<file path="config.mk">
export PLATFORM = ihp-sg13g2
export DESIGN_NAME = countdown_timer_flat
export DESIGN_NICKNAME = d
export VERILOG_FILES = /design/src/rtl/countdown_timer_pkg.sv /design/src/rtl/countdown_timer_if.sv /design/src/rtl/countdown_timer_chain.sv /design/src/rtl/countdown_timer.sv /design/src/flat_wrapper.sv
export SDC_FILE = /design/constraint.sdc
export NUM_CORES = 1
export LEC_CHECK = 0
export BUFFER_PORTS_ARGS = -buffer_cell sg13g2_buf_2
export CORE_MARGIN = 24
export CORE_UTILIZATION = 50
export CTS_BUF_LIST = sg13g2_buf_4
export DETAILED_ROUTE_END_ITERATION = 6
export PLACE_DENSITY = 0.81
export REMOVE_ABC_BUFFERS = 1
export SYNTH_ARGS = -nofsm -noshare
export SYNTH_HDL_FRONTEND = slang
export SYNTH_SLANG_ARGS = --single-unit
</file>
<file path="constraint.sdc">
create_clock -name clock -period 2.4 [get_ports clock]
set_clock_uncertainty 0.15 [all_clocks]
set_input_delay 0.36 -clock clock [delete_from_list [all_inputs] [get_ports clock]]
set_output_delay 0.36 -clock clock [all_outputs]
set_load 0.05 [all_outputs]
</file>
<file path="src/rtl/countdown_timer_pkg.sv">
// Shared types and constants for the countdown timer: FSM states, edited field,
// field limits and small arithmetic helpers.
package countdown_pkg;

    typedef enum logic [1:0] {
        ST_SET   = 2'd0,
        ST_RUN   = 2'd1,
        ST_PAUSE = 2'd2,
        ST_ALARM = 2'd3
    } state_e;

    typedef enum logic {
        FLD_MIN = 1'b0,
        FLD_SEC = 1'b1
    } field_e;

    localparam logic [5:0] UNIT_MAX = 6'd59;
    localparam logic [6:0] CS_MAX   = 7'd99;

    function automatic logic [5:0] unit_inc(input logic [5:0] v);
        unit_inc = (v >= UNIT_MAX) ? 6'd0 : v + 6'd1;
    endfunction

    // Centiseconds saturate at 59 so they fit the 6-bit number drivers.
    function automatic logic [5:0] clamp_cs(input logic [6:0] cc);
        clamp_cs = (cc > {1'b0, UNIT_MAX}) ? UNIT_MAX : cc[5:0];
    endfunction

endpackage

</file>
<file path="src/rtl/countdown_timer_if.sv">
// Button inputs and LED/status outputs of the countdown timer, grouped as one bundle.
interface countdown_timer_if;
    logic       btn_start;
    logic       btn_field;
    logic       btn_inc;
    logic [5:0] led_num0;
    logic [5:0] led_num1;
    logic       led_dot;
    logic       alarm;
    logic       running;

    modport master (
        output btn_start, btn_field, btn_inc,
        input  led_num0, led_num1, led_dot, alarm, running
    );

    modport slave (
        input  btn_start, btn_field, btn_inc,
        output led_num0, led_num1, led_dot, alarm, running
    );
endinterface

</file>
<file path="src/rtl/countdown_timer_chain.sv">
// MM:SS:CC count registers with preset load and decrement-with-borrow; exposes the
// next count so the top level can register its display in the same edge.
module countdown_chain
    import countdown_pkg::*;
(
    input  logic       clock,
    input  logic       reset,
    input  logic       i_load,
    input  logic [5:0] i_load_mm,
    input  logic [5:0] i_load_ss,
    input  logic       i_dec,
    output logic [5:0] o_mm_nxt,
    output logic [5:0] o_ss_nxt,
    output logic [6:0] o_cc_nxt,
    output logic       o_is_zero,
    output logic       o_is_last
);

    logic [5:0] r_mm;
    logic [5:0] r_ss;
    logic [6:0] r_cc;

    assign o_is_zero = (r_mm == 6'd0) && (r_ss == 6'd0) && (r_cc == 7'd0);
    assign o_is_last = (r_mm == 6'd0) && (r_ss == 6'd0) && (r_cc == 7'd1);

    // Next count: load wins, decrement never underflows past zero.
    always_comb begin
        o_mm_nxt = r_mm;
        o_ss_nxt = r_ss;
        o_cc_nxt = r_cc;
        if (i_load) begin
            o_mm_nxt = i_load_mm;
            o_ss_nxt = i_load_ss;
            o_cc_nxt = 7'd0;
        end else if (i_dec && !o_is_zero) begin
            if (r_cc != 7'd0) begin
                o_cc_nxt = r_cc - 7'd1;
            end else begin
                o_cc_nxt = CS_MAX;
                if (r_ss != 6'd0) begin
                    o_ss_nxt = r_ss - 6'd1;
                end else begin
                    o_ss_nxt = UNIT_MAX;
                    o_mm_nxt = r_mm - 6'd1;
                end
            end
        end else begin
            o_cc_nxt = r_cc;
        end
    end

    // Count registers.
    always_ff @(posedge clock) begin
        if (reset) begin
            r_mm <= 6'd0;
            r_ss <= 6'd0;
            r_cc <= 7'd0;
        end else begin
            r_mm <= o_mm_nxt;
            r_ss <= o_ss_nxt;
            r_cc <= o_cc_nxt;
        end
    end

endmodule

</file>
<file path="src/rtl/countdown_timer.sv">
// Countdown timer top: FSM, prescaler, preset registers, display mux and alarm.
// Optional alarm blinking is built when COUNTDOWN_ALARM_BLINK_EN is defined.
module countdown_timer
    import countdown_pkg::*;
#(
    parameter int TICK_DIV = 5000,
    parameter int BLINK_CS = 50
) (
    input  logic               clock,
    input  logic               reset,
    countdown_timer_if.slave   bus
);

    localparam int PW = $clog2(TICK_DIV);

    state_e        r_state;
    state_e        w_state_nxt;
    field_e        r_field;
    field_e        w_field_nxt;
    logic [5:0]    r_pre_mm;
    logic [5:0]    r_pre_ss;
    logic [5:0]    w_pre_mm_nxt;
    logic [5:0]    w_pre_ss_nxt;
    logic [PW-1:0] r_presc;
    logic [PW-1:0] w_presc_nxt;
    logic          w_presc_run;
    logic          w_tick;
    logic [5:0]    w_mm_nxt;
    logic [5:0]    w_ss_nxt;
    logic [6:0]    w_cc_nxt;
    logic          w_zero;
    logic          w_last;
    logic          w_alarm_on;
    logic          w_alarm_dot;
    logic [5:0]    w_led0_d;
    logic [5:0]    w_led1_d;
    logic          w_dot_d;
    logic [5:0]    r_led0;
    logic [5:0]    r_led1;
    logic          r_dot;
    logic          r_alarm;
    logic          r_running;

`ifdef COUNTDOWN_ALARM_BLINK_EN
    localparam int BW = (BLINK_CS > 1) ? $clog2(BLINK_CS) : 1;

    logic [BW-1:0] r_blink_cnt;
    logic          r_blink_ph;

    assign w_presc_run = (r_state == ST_RUN) || (r_state == ST_ALARM);
    assign w_alarm_on  = (w_state_nxt == ST_ALARM) && (r_state == ST_ALARM) && r_blink_ph;
    assign w_alarm_dot = w_alarm_on;

    // Blink phase: starts high on ALARM entry, flips every BLINK_CS ticks.
    always_ff @(posedge clock) begin
        if (reset) begin
            r_blink_cnt <= {BW{1'b0}};
            r_blink_ph  <= 1'b0;
        end else if (r_state != ST_ALARM) begin
            r_blink_cnt <= {BW{1'b0}};
            r_blink_ph  <= 1'b1;
        end else if (w_tick) begin
            if (r_blink_cnt == BW'(BLINK_CS - 1)) begin
                r_blink_cnt <= {BW{1'b0}};
                r_blink_ph  <= ~r_blink_ph;
            end else begin
                r_blink_cnt <= r_blink_cnt + {{(BW-1){1'b0}}, 1'b1};
            end
        end else begin
            r_blink_cnt <= r_blink_cnt;
        end
    end
`else
    assign w_presc_run = (r_state == ST_RUN);
    assign w_alarm_on  = (w_state_nxt == ST_ALARM) && (r_state == ST_ALARM);
    assign w_alarm_dot = 1'b0;

    if (BLINK_CS < 1) begin : g_blink_cs_unused
    end
`endif

    assign w_tick = w_presc_run && (r_presc == PW'(TICK_DIV - 1));

    countdown_chain u_chain (
        .clock     (clock),
        .reset     (reset),
        .i_load    (w_state_nxt == ST_SET),
        .i_load_mm (w_pre_mm_nxt),
        .i_load_ss (w_pre_ss_nxt),
        .i_dec     (w_tick && (r_state == ST_RUN)),
        .o_mm_nxt  (w_mm_nxt),
        .o_ss_nxt  (w_ss_nxt),
        .o_cc_nxt  (w_cc_nxt),
        .o_is_zero (w_zero),
        .o_is_last (w_last)
    );

    // Next state, edited field and preset; start > field > inc.
    always_comb begin
        w_state_nxt  = r_state;
        w_field_nxt  = r_field;
        w_pre_mm_nxt = r_pre_mm;
        w_pre_ss_nxt = r_pre_ss;
        case (r_state)
            ST_SET: begin
                if (bus.btn_start) begin
                    if ((r_pre_mm != 6'd0) || (r_pre_ss != 6'd0)) begin
                        w_state_nxt = ST_RUN;
                    end else begin
                        w_state_nxt = ST_SET;
                    end
                end else if (bus.btn_field) begin
                    w_field_nxt = (r_field == FLD_MIN) ? FLD_SEC : FLD_MIN;
                end else if (bus.btn_inc) begin
                    if (r_field == FLD_MIN) begin
                        w_pre_mm_nxt = unit_inc(r_pre_mm);
                    end else begin
                        w_pre_ss_nxt = unit_inc(r_pre_ss);
                    end
                end else begin
                    w_state_nxt = ST_SET;
                end
            end
            ST_RUN: begin
                if ((w_tick && w_last) || w_zero) begin
                    w_state_nxt = ST_ALARM;
                end else if (bus.btn_start) begin
                    w_state_nxt = ST_PAUSE;
                end else begin
                    w_state_nxt = ST_RUN;
                end
            end
            ST_PAUSE: begin
                if (bus.btn_start) begin
                    w_state_nxt = ST_RUN;
                end else if (bus.btn_field) begin
                    w_state_nxt = ST_SET;
                end else begin
                    w_state_nxt = ST_PAUSE;
                end
            end
            ST_ALARM: begin
                if (bus.btn_start || bus.btn_field) begin
                    w_state_nxt = ST_SET;
                end else begin
                    w_state_nxt = ST_ALARM;
                end
            end
            default: begin
                w_state_nxt = ST_SET;
            end
        endcase
    end

    // Prescaler: cleared in SET, held while paused (or frozen in a steady alarm).
    always_comb begin
        w_presc_nxt = r_presc;
        if (w_state_nxt == ST_SET) begin
            w_presc_nxt = {PW{1'b0}};
        end else if (w_presc_run) begin
            w_presc_nxt = w_tick ? {PW{1'b0}} : r_presc + {{(PW-1){1'b0}}, 1'b1};
        end else begin
            w_presc_nxt = r_presc;
        end
    end

    // Display mux computed from next-state values so outputs track in one clock.
    always_comb begin
        w_led0_d = 6'd0;
        w_led1_d = 6'd0;
        w_dot_d  = 1'b0;
        case (w_state_nxt)
            ST_SET: begin
                w_led0_d = w_mm_nxt;
                w_led1_d = w_ss_nxt;
                w_dot_d  = (w_field_nxt == FLD_SEC);
            end
            ST_RUN, ST_PAUSE: begin
                if (w_mm_nxt != 6'd0) begin
                    w_led0_d = w_mm_nxt;
                    w_led1_d = w_ss_nxt;
                end else begin
                    w_led0_d = w_ss_nxt;
                    w_led1_d = clamp_cs(w_cc_nxt);
                end
                w_dot_d = (w_mm_nxt != 6'd0);
            end
            ST_ALARM: begin
                w_dot_d = w_alarm_dot;
            end
            default: begin
                w_dot_d = 1'b0;
            end
        endcase
    end

    // Control registers.
    always_ff @(posedge clock) begin
        if (reset) begin
            r_state  <= ST_SET;
            r_field  <= FLD_MIN;
            r_pre_mm <= 6'd0;
            r_pre_ss <= 6'd0;
            r_presc  <= {PW{1'b0}};
        end else begin
            r_state  <= w_state_nxt;
            r_field  <= w_field_nxt;
            r_pre_mm <= w_pre_mm_nxt;
            r_pre_ss <= w_pre_ss_nxt;
            r_presc  <= w_presc_nxt;
        end
    end

    // Output registers.
    always_ff @(posedge clock) begin
        if (reset) begin
            r_led0    <= 6'd0;
            r_led1    <= 6'd0;
            r_dot     <= 1'b0;
            r_alarm   <= 1'b0;
            r_running <= 1'b0;
        end else begin
            r_led0    <= w_led0_d;
            r_led1    <= w_led1_d;
            r_dot     <= w_dot_d;
            r_alarm   <= w_alarm_on;
            r_running <= (w_state_nxt == ST_RUN);
        end
    end

    assign bus.led_num0 = r_led0;
    assign bus.led_num1 = r_led1;
    assign bus.led_dot  = r_dot;
    assign bus.alarm    = r_alarm;
    assign bus.running  = r_running;

endmodule

</file>
<file path="src/flat_wrapper.sv">
// flat-port wrapper written by rule: the top's interface ports become plain ports
module countdown_timer_flat import countdown_pkg::*;
#(
    parameter int TICK_DIV = 5000,
    parameter int BLINK_CS = 50
)
  (clock, reset, bus_btn_start, bus_btn_field, bus_btn_inc, bus_led_num0, bus_led_num1, bus_led_dot, bus_alarm, bus_running);
  countdown_timer_if bus_i ();
  input  logic clock;
  input  logic reset;
  input wire logic [$bits(bus_i.btn_start)-1:0] bus_btn_start;
  input wire logic [$bits(bus_i.btn_field)-1:0] bus_btn_field;
  input wire logic [$bits(bus_i.btn_inc)-1:0] bus_btn_inc;
  output wire logic [$bits(bus_i.led_num0)-1:0] bus_led_num0;
  output wire logic [$bits(bus_i.led_num1)-1:0] bus_led_num1;
  output wire logic [$bits(bus_i.led_dot)-1:0] bus_led_dot;
  output wire logic [$bits(bus_i.alarm)-1:0] bus_alarm;
  output wire logic [$bits(bus_i.running)-1:0] bus_running;
  assign bus_i.btn_start = bus_btn_start;
  assign bus_i.btn_field = bus_btn_field;
  assign bus_i.btn_inc = bus_btn_inc;
  assign bus_led_num0 = bus_i.led_num0;
  assign bus_led_num1 = bus_i.led_num1;
  assign bus_led_dot = bus_i.led_dot;
  assign bus_alarm = bus_i.alarm;
  assign bus_running = bus_i.running;
  countdown_timer #(.TICK_DIV(TICK_DIV), .BLINK_CS(BLINK_CS)) u_core (.clock(clock), .reset(reset), .bus(bus_i));
endmodule
</file>
<file path="ihp-sg13g2_excerpts/config.mk">
# Excerpt of ihp-sg13g2/config.mk
# The design's config.mk overrides what is set with ?=.
export DONT_USE_CELLS += \
sg13g2_lgcp_1 \
sg13g2_sighold \
sg13g2_slgcp_1 \
sg13g2_dfrbp_2
export CORE_MARGIN ?= 17.5
export PLACE_DENSITY ?= 0.65
export MIN_ROUTING_LAYER    ?= Metal2
export MAX_ROUTING_LAYER    ?= Metal5
</file>
<file path="ihp-sg13g2_excerpts/tech.lef">
# Excerpt of ihp-sg13g2/lef/sg13g2_tech.lef
LAYER Metal1
  TYPE ROUTING ;
  DIRECTION HORIZONTAL ;
  PITCH 0.42 ;
  WIDTH 0.16 ;
END Metal1
LAYER Metal2
  TYPE ROUTING ;
  DIRECTION VERTICAL ;
  PITCH 0.48 ;
  WIDTH 0.20 ;
END Metal2
LAYER Metal3
  TYPE ROUTING ;
  DIRECTION HORIZONTAL ;
  PITCH 0.42 ;
  WIDTH 0.20 ;
END Metal3
LAYER Metal4
  TYPE ROUTING ;
  DIRECTION VERTICAL ;
  PITCH 0.48 ;
  WIDTH 0.20 ;
END Metal4
LAYER Metal5
  TYPE ROUTING ;
  DIRECTION HORIZONTAL ;
  PITCH 0.42 ;
  WIDTH 0.20 ;
END Metal5
# Excerpt of ihp-sg13g2/lef/sg13g2_stdcell.lef
SITE CoreSite
  CLASS CORE ;
  SIZE 0.48 BY 3.78 ;
END CoreSite
</file>
<file path="ihp-sg13g2_excerpts/setRC.tcl">
# Excerpt of ihp-sg13g2/setRC.tcl
# Resistance in kohm and capacitance in pF, per um of wire. Final timing uses extracted values instead.
set_layer_rc -layer Metal2 -resistance 2.53519E-03 -capacitance 1.69121E-04
set_layer_rc -layer Metal3 -resistance 1.54329E-03 -capacitance 1.82832E-04
set_layer_rc -layer Metal4 -resistance 6.31424E-04 -capacitance 1.66454E-04
set_layer_rc -layer Metal5 -resistance 6.84051E-04 -capacitance 8.57431E-05
set_wire_rc -signal -resistance 2.07259E-03 -capacitance 1.73072E-04
set_wire_rc -clock -resistance 2.48603E-03 -capacitance 1.44812E-04
</file>
<file path="ihp-sg13g2_excerpts/cells.lib">
/* Excerpt of the cell library that the flow read, with its values unchanged. Cells: for some kinds
   of gate, the type with the most total area after synthesis of run 1. Some cells of the worst
   setup path after layout of run 1 are included. Delay tables are given for some arcs of that path.
   The other tables are samples, cut to their first index points. Other cells, attributes and tables
   are omitted. */
/* ihp-sg13g2/lib/sg13g2_stdcell_typ_1p20V_25C.lib */
library (sg13g2_stdcell_typ_1p20V_25C) {
  delay_model : table_lookup;
  capacitive_load_unit (1,pf);
  leakage_power_unit : "1pW";
  time_unit : "1ns";
  voltage_unit : "1V";
  nom_temperature : 25;
  nom_voltage : 1.2;
  operating_conditions (sg13g2_stdcell_typ_1p20V_25C) {
    process : 1;
    temperature : 25;
    voltage : 1.2;
  }
  power_lut_template (POWER_7x7ds1) {
    variable_1 : input_transition_time;
    variable_2 : total_output_net_capacitance;
  }
  lu_table_template (TIMING_DELAY_7x7ds1) {
    variable_1 : input_net_transition;
    variable_2 : total_output_net_capacitance;
  }
  power_lut_template (passive_POWER_7x1ds1) {
    variable_1 : input_transition_time;
  }
  cell (sg13g2_a21oi_1) {
    area : 9.072;
    cell_leakage_power : 114.477;
    pin (Y) {
      direction : "output";
      function : "!((A1*A2)+B1)";
    }
    pin (A1) {
      direction : "input";
      capacitance : 0.00301392;
    }
    pin (A2) {
      direction : "input";
      capacitance : 0.00304949;
    }
    pin (B1) {
      direction : "input";
      capacitance : 0.00287829;
    }
  }
  cell (sg13g2_and3_1) {
    area : 12.7008;
    pin (X) {
      direction : "output";
      function : "(A*B*C)";
      timing () {
        related_pin : "A";
        timing_sense : positive_unate;
        timing_type : combinational;
        cell_fall (TIMING_DELAY_7x7ds1) {
          index_1 ("0.0186, 0.0966, 0.174, 0.3294, 0.6408, 1.263, 2.5074");
          index_2 ("0.001, 0.0234, 0.039, 0.0648, 0.108, 0.18, 0.3");
          values ( \
            "0.0603311, 0.11736, 0.152359, 0.209954, 0.305861, 0.465554, 0.731839", \
            "0.0950463, 0.153547, 0.18865, 0.246168, 0.342223, 0.501956, 0.768754", \
            "0.117302, 0.177467, 0.212699, 0.270265, 0.366204, 0.526106, 0.792165", \
            "0.148083, 0.212674, 0.248002, 0.305694, 0.401699, 0.561547, 0.82798", \
            "0.188985, 0.262033, 0.298036, 0.355207, 0.450967, 0.610199, 0.876677", \
            "0.238122, 0.325056, 0.362373, 0.420243, 0.516256, 0.675306, 0.940994", \
            "0.29496, 0.403625, 0.446033, 0.507632, 0.604822, 0.764567, 1.03049" \
          );
        }
      }
    }
    pin (A) {
      direction : "input";
      capacitance : 0.00253572;
    }
    pin (B) {
      direction : "input";
      capacitance : 0.00251441;
    }
    pin (C) {
      direction : "input";
      capacitance : 0.00252248;
    }
  }
  cell (sg13g2_dfrbpq_1) {
    area : 48.9888;
    cell_leakage_power : 510.516;
    pin (Q) {
      direction : "output";
      function : "IQ";
      timing () {
        related_pin : "CLK";
        timing_sense : non_unate;
        timing_type : rising_edge;
        cell_rise (TIMING_DELAY_7x7ds1) {
          index_1 ("0.0186, 0.0966, 0.174, 0.3294, 0.6408, 1.263, 2.5074");
          index_2 ("0.001, 0.0234, 0.039, 0.0648, 0.108, 0.18, 0.3");
          values ( \
            "0.156312, 0.221556, 0.264872, 0.336742, 0.456284, 0.655461, 0.98727", \
            "0.193883, 0.259702, 0.303134, 0.374646, 0.494267, 0.693571, 1.02603", \
            "0.219552, 0.28525, 0.328671, 0.400172, 0.519756, 0.718981, 1.05283", \
            "0.258003, 0.323679, 0.367198, 0.438686, 0.558207, 0.75734, 1.0894", \
            "0.313349, 0.378983, 0.422406, 0.494019, 0.613563, 0.812697, 1.14462", \
            "0.389671, 0.455303, 0.498808, 0.570266, 0.689911, 0.889149, 1.22102", \
            "0.492522, 0.55849, 0.601935, 0.673454, 0.793027, 0.992345, 1.32417" \
          );
        }
      }
    }
    pin (CLK) {
      direction : "input";
      capacitance : 0.00276968;
      internal_power () {
        rise_power (passive_POWER_7x1ds1) {
          index_1 ("0.0186, 0.0966");
          values ( \
            "0.0110468, 0.0106605" \
          );
        }
      }
    }
    pin (D) {
      direction : "input";
      capacitance : 0.00141962;
    }
    pin (RESET_B) {
      direction : "input";
      capacitance : 0.00508666;
    }
    ff (IQ,IQN) {
      clear : "RESET_B'";
      clocked_on : "CLK";
      next_state : "D";
    }
  }
  cell (sg13g2_nand2_1) {
    area : 7.2576;
    cell_leakage_power : 81.2456;
    pin (Y) {
      direction : "output";
      function : "!(A*B)";
    }
    pin (A) {
      direction : "input";
      capacitance : 0.00288593;
    }
    pin (B) {
      direction : "input";
      capacitance : 0.00297812;
    }
  }
  cell (sg13g2_nor2_1) {
    area : 7.2576;
    cell_leakage_power : 82.9235;
    pin (Y) {
      direction : "output";
      function : "!(A+B)";
      internal_power () {
        related_pin : "B";
        rise_power (POWER_7x7ds1) {
          index_1 ("0.0186, 0.0966, 0.174");
          index_2 ("0.001, 0.0234, 0.039");
          values ( \
            "0.00214703, 0.00254861, 0.00255102", \
            "0.00206685, 0.00230515, 0.00233929", \
            "0.00221496, 0.00228389, 0.00230219" \
          );
        }
      }
    }
    pin (A) {
      direction : "input";
      capacitance : 0.00304068;
    }
    pin (B) {
      direction : "input";
      capacitance : 0.00291906;
    }
  }
  cell (sg13g2_o21ai_1) {
    area : 9.072;
    pin (Y) {
      direction : "output";
      function : "!((A1+A2)*B1)";
      timing () {
        related_pin : "A1";
        timing_sense : negative_unate;
        timing_type : combinational;
        cell_rise (TIMING_DELAY_7x7ds1) {
          index_1 ("0.0186, 0.0966, 0.174, 0.3294, 0.6408, 1.263, 2.5074");
          index_2 ("0.001, 0.0234, 0.039, 0.0648, 0.108, 0.18, 0.3");
          values ( \
            "0.0668415, 0.223627, 0.330984, 0.508018, 0.804765, 1.29807, 2.12143", \
            "0.0953483, 0.256032, 0.363672, 0.540956, 0.837477, 1.33134, 2.15476", \
            "0.113884, 0.283765, 0.391799, 0.569293, 0.86581, 1.36012, 2.18272", \
            "0.14018, 0.334521, 0.447091, 0.626565, 0.923634, 1.41808, 2.24234", \
            "0.177062, 0.419033, 0.545726, 0.737104, 1.04045, 1.5361, 2.35958", \
            "0.230108, 0.545586, 0.69841, 0.92049, 1.25197, 1.76604, 2.59242", \
            "0.311662, 0.729801, 0.929623, 1.20332, 1.59581, 2.17108, 3.04503" \
          );
        }
      }
    }
    pin (A1) {
      direction : "input";
      capacitance : 0.00337155;
    }
    pin (A2) {
      direction : "input";
      capacitance : 0.0033406;
    }
    pin (B1) {
      direction : "input";
      capacitance : 0.00320963;
    }
  }
}
</file>
# --- The excerpt's cells in the synthesized netlist of run 1 ---
synth_cell_usage:
  columns: ["cell_type", "n", "area_um2"]
  rows:
  - ["dfrbpq_1", 62, 3037.3]
  - ["nor2_1", 61, 442.7]
  - ["a21oi_1", 36, 326.6]
  - ["nand2_1", 33, 239.5]
  - ["o21ai_1", 26, 235.9]
  - ["and3_1", 8, 101.6]
  - ["types not in the excerpt (32)", 230, 2628.8]
  - ["total", 456, 7012.4]

# --- Cell delays on the worst setup path of the routed design of run 1 ---
# Loads are pin plus wire capacitance. Wire resistance can move a delay away from a plain table lookup.
layout_launch:
  path_kind: "register -> register"
  launch_clk_at_ns: 0.2738
layout_path_arcs:
  columns: ["cell_type", "pins", "edges", "input_wire_delay_ns", "input_transition_ns", "load_cap_pF", "cell_delay_ns"]
  rows:
  - ["dfrbpq_1", "CLK -> Q", "rise -> rise", 0.0000, 0.0376, 0.0334, 0.2583]
  - ["nor2b_2", "B_N -> Y", "rise -> rise", 0.0006, 0.1407, 0.0260, 0.2051]
  - ["buf_1", "A -> X", "rise -> rise", 0.0004, 0.1315, 0.0312, 0.1805]
  - ["and4_1", "A -> X", "rise -> rise", 0.0002, 0.1331, 0.0330, 0.2673]
  - ["nand3_1", "B -> Y", "rise -> fall", 0.0006, 0.1507, 0.0172, 0.2023]
  - ["o21ai_1", "A1 -> Y", "fall -> rise", 0.0004, 0.1708, 0.0046, 0.1405]
  - ["o21ai_1", "A2 -> Y", "rise -> fall", 0.0000, 0.0937, 0.0191, 0.1468]
  - ["and4_1", "D -> X", "fall -> fall", 0.0004, 0.1282, 0.0338, 0.2112]
  - ["buf_1", "A -> X", "fall -> fall", 0.0005, 0.1128, 0.0113, 0.1159]
  - ["and3_1", "A -> X", "fall -> fall", 0.0001, 0.0457, 0.0051, 0.0828]
  - ["a221oi_1", "B2 -> Y", "fall -> rise", 0.0000, 0.0289, 0.0019, 0.1194]
layout_capture:
  arrival_ns: 2.2072
  required_ns: 2.3915
  slack_ns: 0.1843

==> impl_metrics.json, run 1 <==
{
  "status": "finished, violations left",
  "violations": "max-fanout violations",
  "drive_gt1_share_pct": 9.392,
  "crit_slowest_cell": "and4_1",
  "drtAntennaViolNets": 0,
  "antenna_found_initial": 0,
  "power.total_w": 0.002837,
  "yosysTopAreaCell": "dfrbpq_1",
  "worstSetupPathType": "register to register",
  "cap_violations": 0,
  "switching_share_pct": 28.57,
  "clockBufferDepth": 2,
  "hold_violations": 0,
  "max_freq_mhz": 451.3,
  "cts-root-buf": "buf_4",
  "clkTransAtPathRegs_ns": 0.04,
  "synth.top_cell.area_share_pct": 43.31,
  "ys_types": 38,
  "setup-violations-final": 0,
  "cts_resized": 0,
  "wl_per_cell_um": 23.52,
  "dpl_cell_area_mm2": 0.007330,
  "drv_slew": 0,
  "via_per_inst": 6.390,
  "num_rows": 30,
  "grt_use_total_pct": 6.374,
  "yosys_most_used_dff": "dfrbpq_1",
  "combinationalPowerShare_pct": 27.0,
  "initialDrtViolationCount": 272,
  "nNetsFinal": 548,
  "synthCells": 456,
  "p_switching_w": 0.0008103,
  "vias": 3470,
  "cp_num_buf_inv": 2,
  "cp-start-kind": "register",
  "drv_fanout": 1,
  "fin_tns_setup_ns": 0,
  "die-area_mm2": 0.02770,
  "wirelength_um": 12770,
  "io_pins": 20,
  "dr.pass1.iters": 5,
  "cp_cell_sequence": "nor2b_2 > buf_1 > and4_1 > nand3_1 > o21ai_1 > o21ai_1 > and4_1 > buf_1 > and3_1 > a221oi_1",
  "preCtsSetupSlack_ns": 0.08826,
  "synth_area_per_cell_um2": 15.38,
  "grt_pass1_vias": 3336,
  "utilization_pct": 56.84,
  "synthTopCellsByArea": "dfrbpq_1, nor2_1, a21oi_1",
  "gp_congestion": 0.4908,
  "crit_arrival_ns": 2.21,
  "worstMarginPinSlew_ns": 0.2735,
  "metal3_length_um": 5117,
  "start_util_pct": 52.37,
  "synth-seq-cells": 62,
  "seq_power_share_pct": 55.2,
  "final_cell_area_mm2": 0.007611,
  "grt_pass1_wl_um": 20700,
  "overflow": 0,
  "synth_common_cells": "dfrbpq_1, nor2_1, a21oi_1",
  "slew_headroom_pct": 89.09,
  "htreeDepth": 4,
  "area_growth_pct": 8.538,
  "top_layer": "Metal4",
  "drc": 0,
  "wl_metal2_um": 6614,
  "yosysSeqAreaShare_pct": 43.31,
  "p_leak_nw": 391.6,
  "cp.required_ns": 2.39,
  "die_h_um": 166.4,
  "grt_max_degree": 17,
  "hold_path_class": "input pin to register",
  "port_buffers": 19,
  "crit_path_max_incr_delay_ns": 0.27,
  "period_needed_ns": 2.216,
  "intPower_w": 0.002026,
  "p_clk_share_pct": 17.8,
  "tap-cell-count": 0,
  "clk_latency_ns": 0.28,
  "setup_ws_ns": 0.1843,
  "ctsHoldBuffers": 0,
  "end_kind": "register",
  "syn_area_mm2": 0.007013,
  "cts_tree": "built",
  "p_per_area_mw_per_mm2": 372.7,
  "dp_hpwl_um": 10050,
  "core_area_mm2": 0.01339,
  "metal4_length_um": 1042,
  "ys_warn_count": 1,
  "crit_family": "simple AND/OR/NAND/NOR gates",
  "period_share_pct": 92.32,
  "diodes": 0,
  "synth.most_common_cell": "dfrbpq_1",
  "die_w_um": 166.4,
  "crit_path_max_fanout": 8,
  "cts_sinks": 62,
  "vdd_drop_max_v": 0.006851,
  "cts_buffers": 17
}
-- metrics by stage --
| step | hold WS (ns) | instances |
|---|---|---|
| after floorplan | 0.1488 | 485 |
| after global placement | 0.1719 | 523 |
| after detailed placement | 0.1821 | 523 |
| after CTS | 0.1081 | 542 |
| after global routing | 0.1055 | 543 |
| final | 0.1158 | 543 |
-- sequential cells by signal, indices dropped and copies added, names as in the netlist --
| signal | count |
|---|---|
| u_core.bus.alarm | 1 |
| u_core.bus.led_num1 | 6 |
| u_core.bus.led_dot | 1 |
| u_core.bus.led_num0 | 6 |
| u_core.u_chain.r_mm | 6 |
| u_core.u_chain.r_ss | 6 |
| u_core.bus.running | 1 |
| u_core.r_state | 2 |
| u_core.r_pre_ss | 6 |
| u_core.r_field | 1 |
| u_core.u_chain.r_cc | 7 |
| u_core.r_pre_mm | 6 |
| u_core.r_presc | 13 |
-- metal layers --
metal	GRT usage (%)	vias to the layer above
Metal1	-	1746
Metal2	16.99	1543
Metal3	9.152	181
Metal4	0.2872	0
Metal5	0	-
-- cell type report --
cell class | count | area, um^2
Clock buffer | 17 | 246.8
Clock inverter | 2 | 10.89
Fill cell | 727 | 5779
Inverter | 23 | 125.2
Multi-Input combinational cell | 338 | 3406
Sequential cell | 62 | 3037
Tie cell | 62 | 450.0
Timing Repair Buffer | 39 | 335.7
-- logic make-up (layout without fill, tap and decap cells) --
group | count (synthesis) | in the layout | synth area share, %
buf+inv | 55 | 81 | 8.021
compound gates | 88 | 88 | 12.83
flops | 62 | 62 | 43.31
mux | 8 | 8 | 2.070
other cells | 1 | 62 | 0.1035
simple gates | 224 | 224 | 29.94
xor+xnor | 18 | 18 | 3.726
-- power by group through the flow --
stage | sequential (W) | clock (W) | combinational (W)
floorplan | 0.00164 | 0 | 0.000453
global placement | 0.00158 | 0 | 0.000736
detailed placement | 0.00158 | 0 | 0.000745
CTS | 0.00157 | 0.000516 | 0.000750
global route | 0.00157 | 0.000561 | 0.000837
finish | 0.00157 | 0.000505 | 0.000765
-- path summary, 6_finish.rpt --
check	startpoint	slack (ns)	end	depth (start not counted)
setup reg to reg	u_core.r_state[0]	0.18	u_core.bus.led_num1[1]	10
setup / recovery	u_core.r_state[0]	0.18	u_core.bus.led_num1[1]	10
hold / removal	reset	0.12	u_core.r_pre_ss[1]	2
hold reg to reg	u_core.r_presc[1]	0.20	u_core.r_presc[1]	2
-- worst reg2reg max path, delay by kind of cell (launching register included) --
kind / cells / stage delay [ns]
AND/OR/NAND/NOR: 5 / 0.97
flip-flops: 1 / 0.26
buffers and inverters: 2 / 0.30
AO/OA/AOI/OAI: 3 / 0.41
-- placed cells by master (no fill, tap or decap), types with 2 or more instances in the layout --
cell	netlist	routed
a21o_1	10	10
a21oi_1	36	36
a221oi_1	9	9
a22oi_1	6	6
and2_1	10	10
and3_1	8	8
and4_1	5	5
buf_1	15	18
buf_2	4	20
buf_4	4	17
dfrbpq_1	62	62
inv_1	23	25
mux2_1	8	8
nand2_1	33	33
nand2b_1	11	11
nand3_1	21	21
nand3b_1	4	4
nand4_1	15	15
nor2_1	61	61
nor2b_1	8	8
nor3_1	18	18
nor3_2	2	2
nor4_1	9	9
nor4_2	6	6
o21ai_1	26	26
or2_1	4	4
or3_1	4	4
tiehi	1	62
xnor2_1	9	9
xor2_1	9	9
-- what timing repair did --
item	in CTS	in global routing
setup endpoints to repair	0	13
setup buffers	0	1
endpoints found under the hold margin	0	0
No activity file was read; power rests on OpenSTA's default activity.
==> inputs of run 2 (changes only) <==
CORE_UTILIZATION = 58   (was 50)
PLACE_DENSITY = 0.9   (was 0.81)
==> impl_metrics.json, run 2 (same netlist as run 1, synthesis figures left out) <==
{
  "largest_register_ffs": 13,
  "hold_violations": 0,
  "core_area_mm2": 0.01163,
  "die_h_um": 158.0,
  "cts_sinks": 62,
  "clockBufferDepth": 2,
  "register_area_mm2": 0.003037,
  "cp_cell_sequence": "nor2b_2 > nand4_1 > nor4_2 > a21oi_1 > o21ai_1 > and4_1 > buf_1 > and3_1 > a221oi_1",
  "dr.pass1.iters": 5,
  "cp-start-kind": "register",
  "period_needed_ns": 2.251,
  "drv_fanout": 1,
  "drv_slew": 0,
  "violations": "max-fanout violations",
  "crit_path_max_incr_delay_ns": 0.33,
  "p_leak_nw": 280.6,
  "cts-root-buf": "buf_4",
  "vdd_drop_max_v": 0.004540,
  "reg_top3": "u_core.r_presc: 13 flops, u_core.u_chain.r_cc: 7 flops",
  "tap-cell-count": 0,
  "io_pins": 20,
  "initialDrtViolationCount": 384,
  "slew_headroom_pct": 73.89,
  "clkTransAtPathRegs_ns": 0.04,
  "antenna_found_initial": 0,
  "grt_pass1_vias": 3346,
  "dp_cells": 521,
  "overflow": 0,
  "wirelength_um": 12700,
  "cp.required_ns": 2.40,
  "hold_path_class": "input pin to register",
  "drtAntennaViolNets": 0,
  "status": "finished, violations left",
  "cap_violations": 0,
  "rrSetupSlack_ns": 0.15,
  "cts_buffers": 17,
  "fin_tns_setup_ns": 0,
  "dp_hpwl_um": 10120,
  "worstMarginPinSlew_ns": 0.6548,
  "die-area_mm2": 0.02495,
  "cts_setup_buffers": 0,
  "wl_metal2_um": 6645,
  "worstSetupPathType": "register to register",
  "hold_slack_ns": 0.1334,
  "cp_num_buf_inv": 1,
  "start_util_pct": 60.28,
  "cts_resized": 0,
  "cts_tree": "built",
  "max_freq_mhz": 444.3,
  "port_buffers": 19,
  "top_register": "u_core.r_presc",
  "grt_max_degree": 17,
  "grt_setup_unrepaired": "no",
  "crit_slowest_cell": "nor4_2",
  "instances_no_fill": 540,
  "wl_per_cell_um": 23.52,
  "multiInputGateArea_mm2": 0.003406,
  "num_rows": 28,
  "grt_pass1_wl_um": 20430,
  "gp_congestion": 0.4954,
  "power.total_w": 0.002843,
  "end_kind": "register",
  "nNetsFinal": 545,
  "dpl_cell_area_mm2": 0.007316,
  "diodes": 0,
  "vias": 3527,
  "area_growth_pct": 7.995,
  "final_cell_area_mm2": 0.007573,
  "drive_gt1_share_pct": 9.259,
  "metal3_length_um": 5020,
  "htreeDepth": 4,
  "crit_arrival_ns": 2.25,
  "via_per_inst": 6.531,
  "metal4_length_um": 1015,
  "p_per_area_mw_per_mm2": 375.4,
  "final_cell_mix": "dfrbpq_1, tiehi, nor2_1",
  "fillers": 606,
  "crit_family": "simple AND/OR/NAND/NOR gates",
  "setup-violations-final": 0,
  "grt_use_total_pct": 7.311,
  "drc": 0,
  "die_w_um": 158.0,
  "ctsHoldBuffers": 0,
  "crit_path_max_fanout": 8,
  "period_share_pct": 93.78,
  "clk_latency_ns": 0.28
}
run 2: layout make-up:
| cell class | instances | area share (%) |
|---|---|---|
| multi-input combinational | 338 | 44.97 |
| tie | 62 | 5.942 |
| clock inverter | 2 | 0.1437 |
| inverter | 23 | 1.653 |
| clock buffer | 17 | 3.258 |
| timing repair buffer | 36 | 3.929 |
| sequential | 62 | 40.11 |
run 2: path summary, 6_finish.rpt:
kind	from	to	cells past startpoint
worst max-delay path	u_core.r_state[0]	u_core.bus.led_num1[1]	9
worst min-delay path	reset	u_core.u_chain.r_cc[2]	2
worst max register to register	u_core.r_state[0]	u_core.bus.led_num1[1]	9
worst min register to register	u_core.r_presc[9]	u_core.r_presc[9]	2
run 2: worst reg2reg max path: stages (launching register included):
cell and delay (ns):
dfrbpq_1 0.25, nor2b_2 0.20, nand4_1 0.19, nor4_2 0.33
a21oi_1 0.13, o21ai_1 0.24, and4_1 0.31, buf_1 0.13
and3_1 0.12, a221oi_1 0.07
run 2: routing by layer:
layer   vias up  share of wire (%)  track usage (%)
Metal2     1596                 52            20.06
Metal3      191                 40            10.10
Metal1     1736                  -                -
Metal5        -               0.16                0
Metal4        4                8.0           0.2975
run 2: power breakdown:
part | switching (W) | total, W | internal (W)
sequential | 0.0000424 | 0.00156 | 0.00152
combinational | 0.000533 | 0.000776 | 0.000243
clock | 0.000243 | 0.000502 | 0.000259
run 2: through the flow:
step / utilization [%] / worst slack [ns]
after CTS: 65.10 / 0.1988
after floorplan: - / 0.3114
final: 65.10 / 0.1492
after detailed placement: 62.88 / 0.2110
after global routing: 65.10 / 0.002304
after global placement: 62.88 / 0.2693
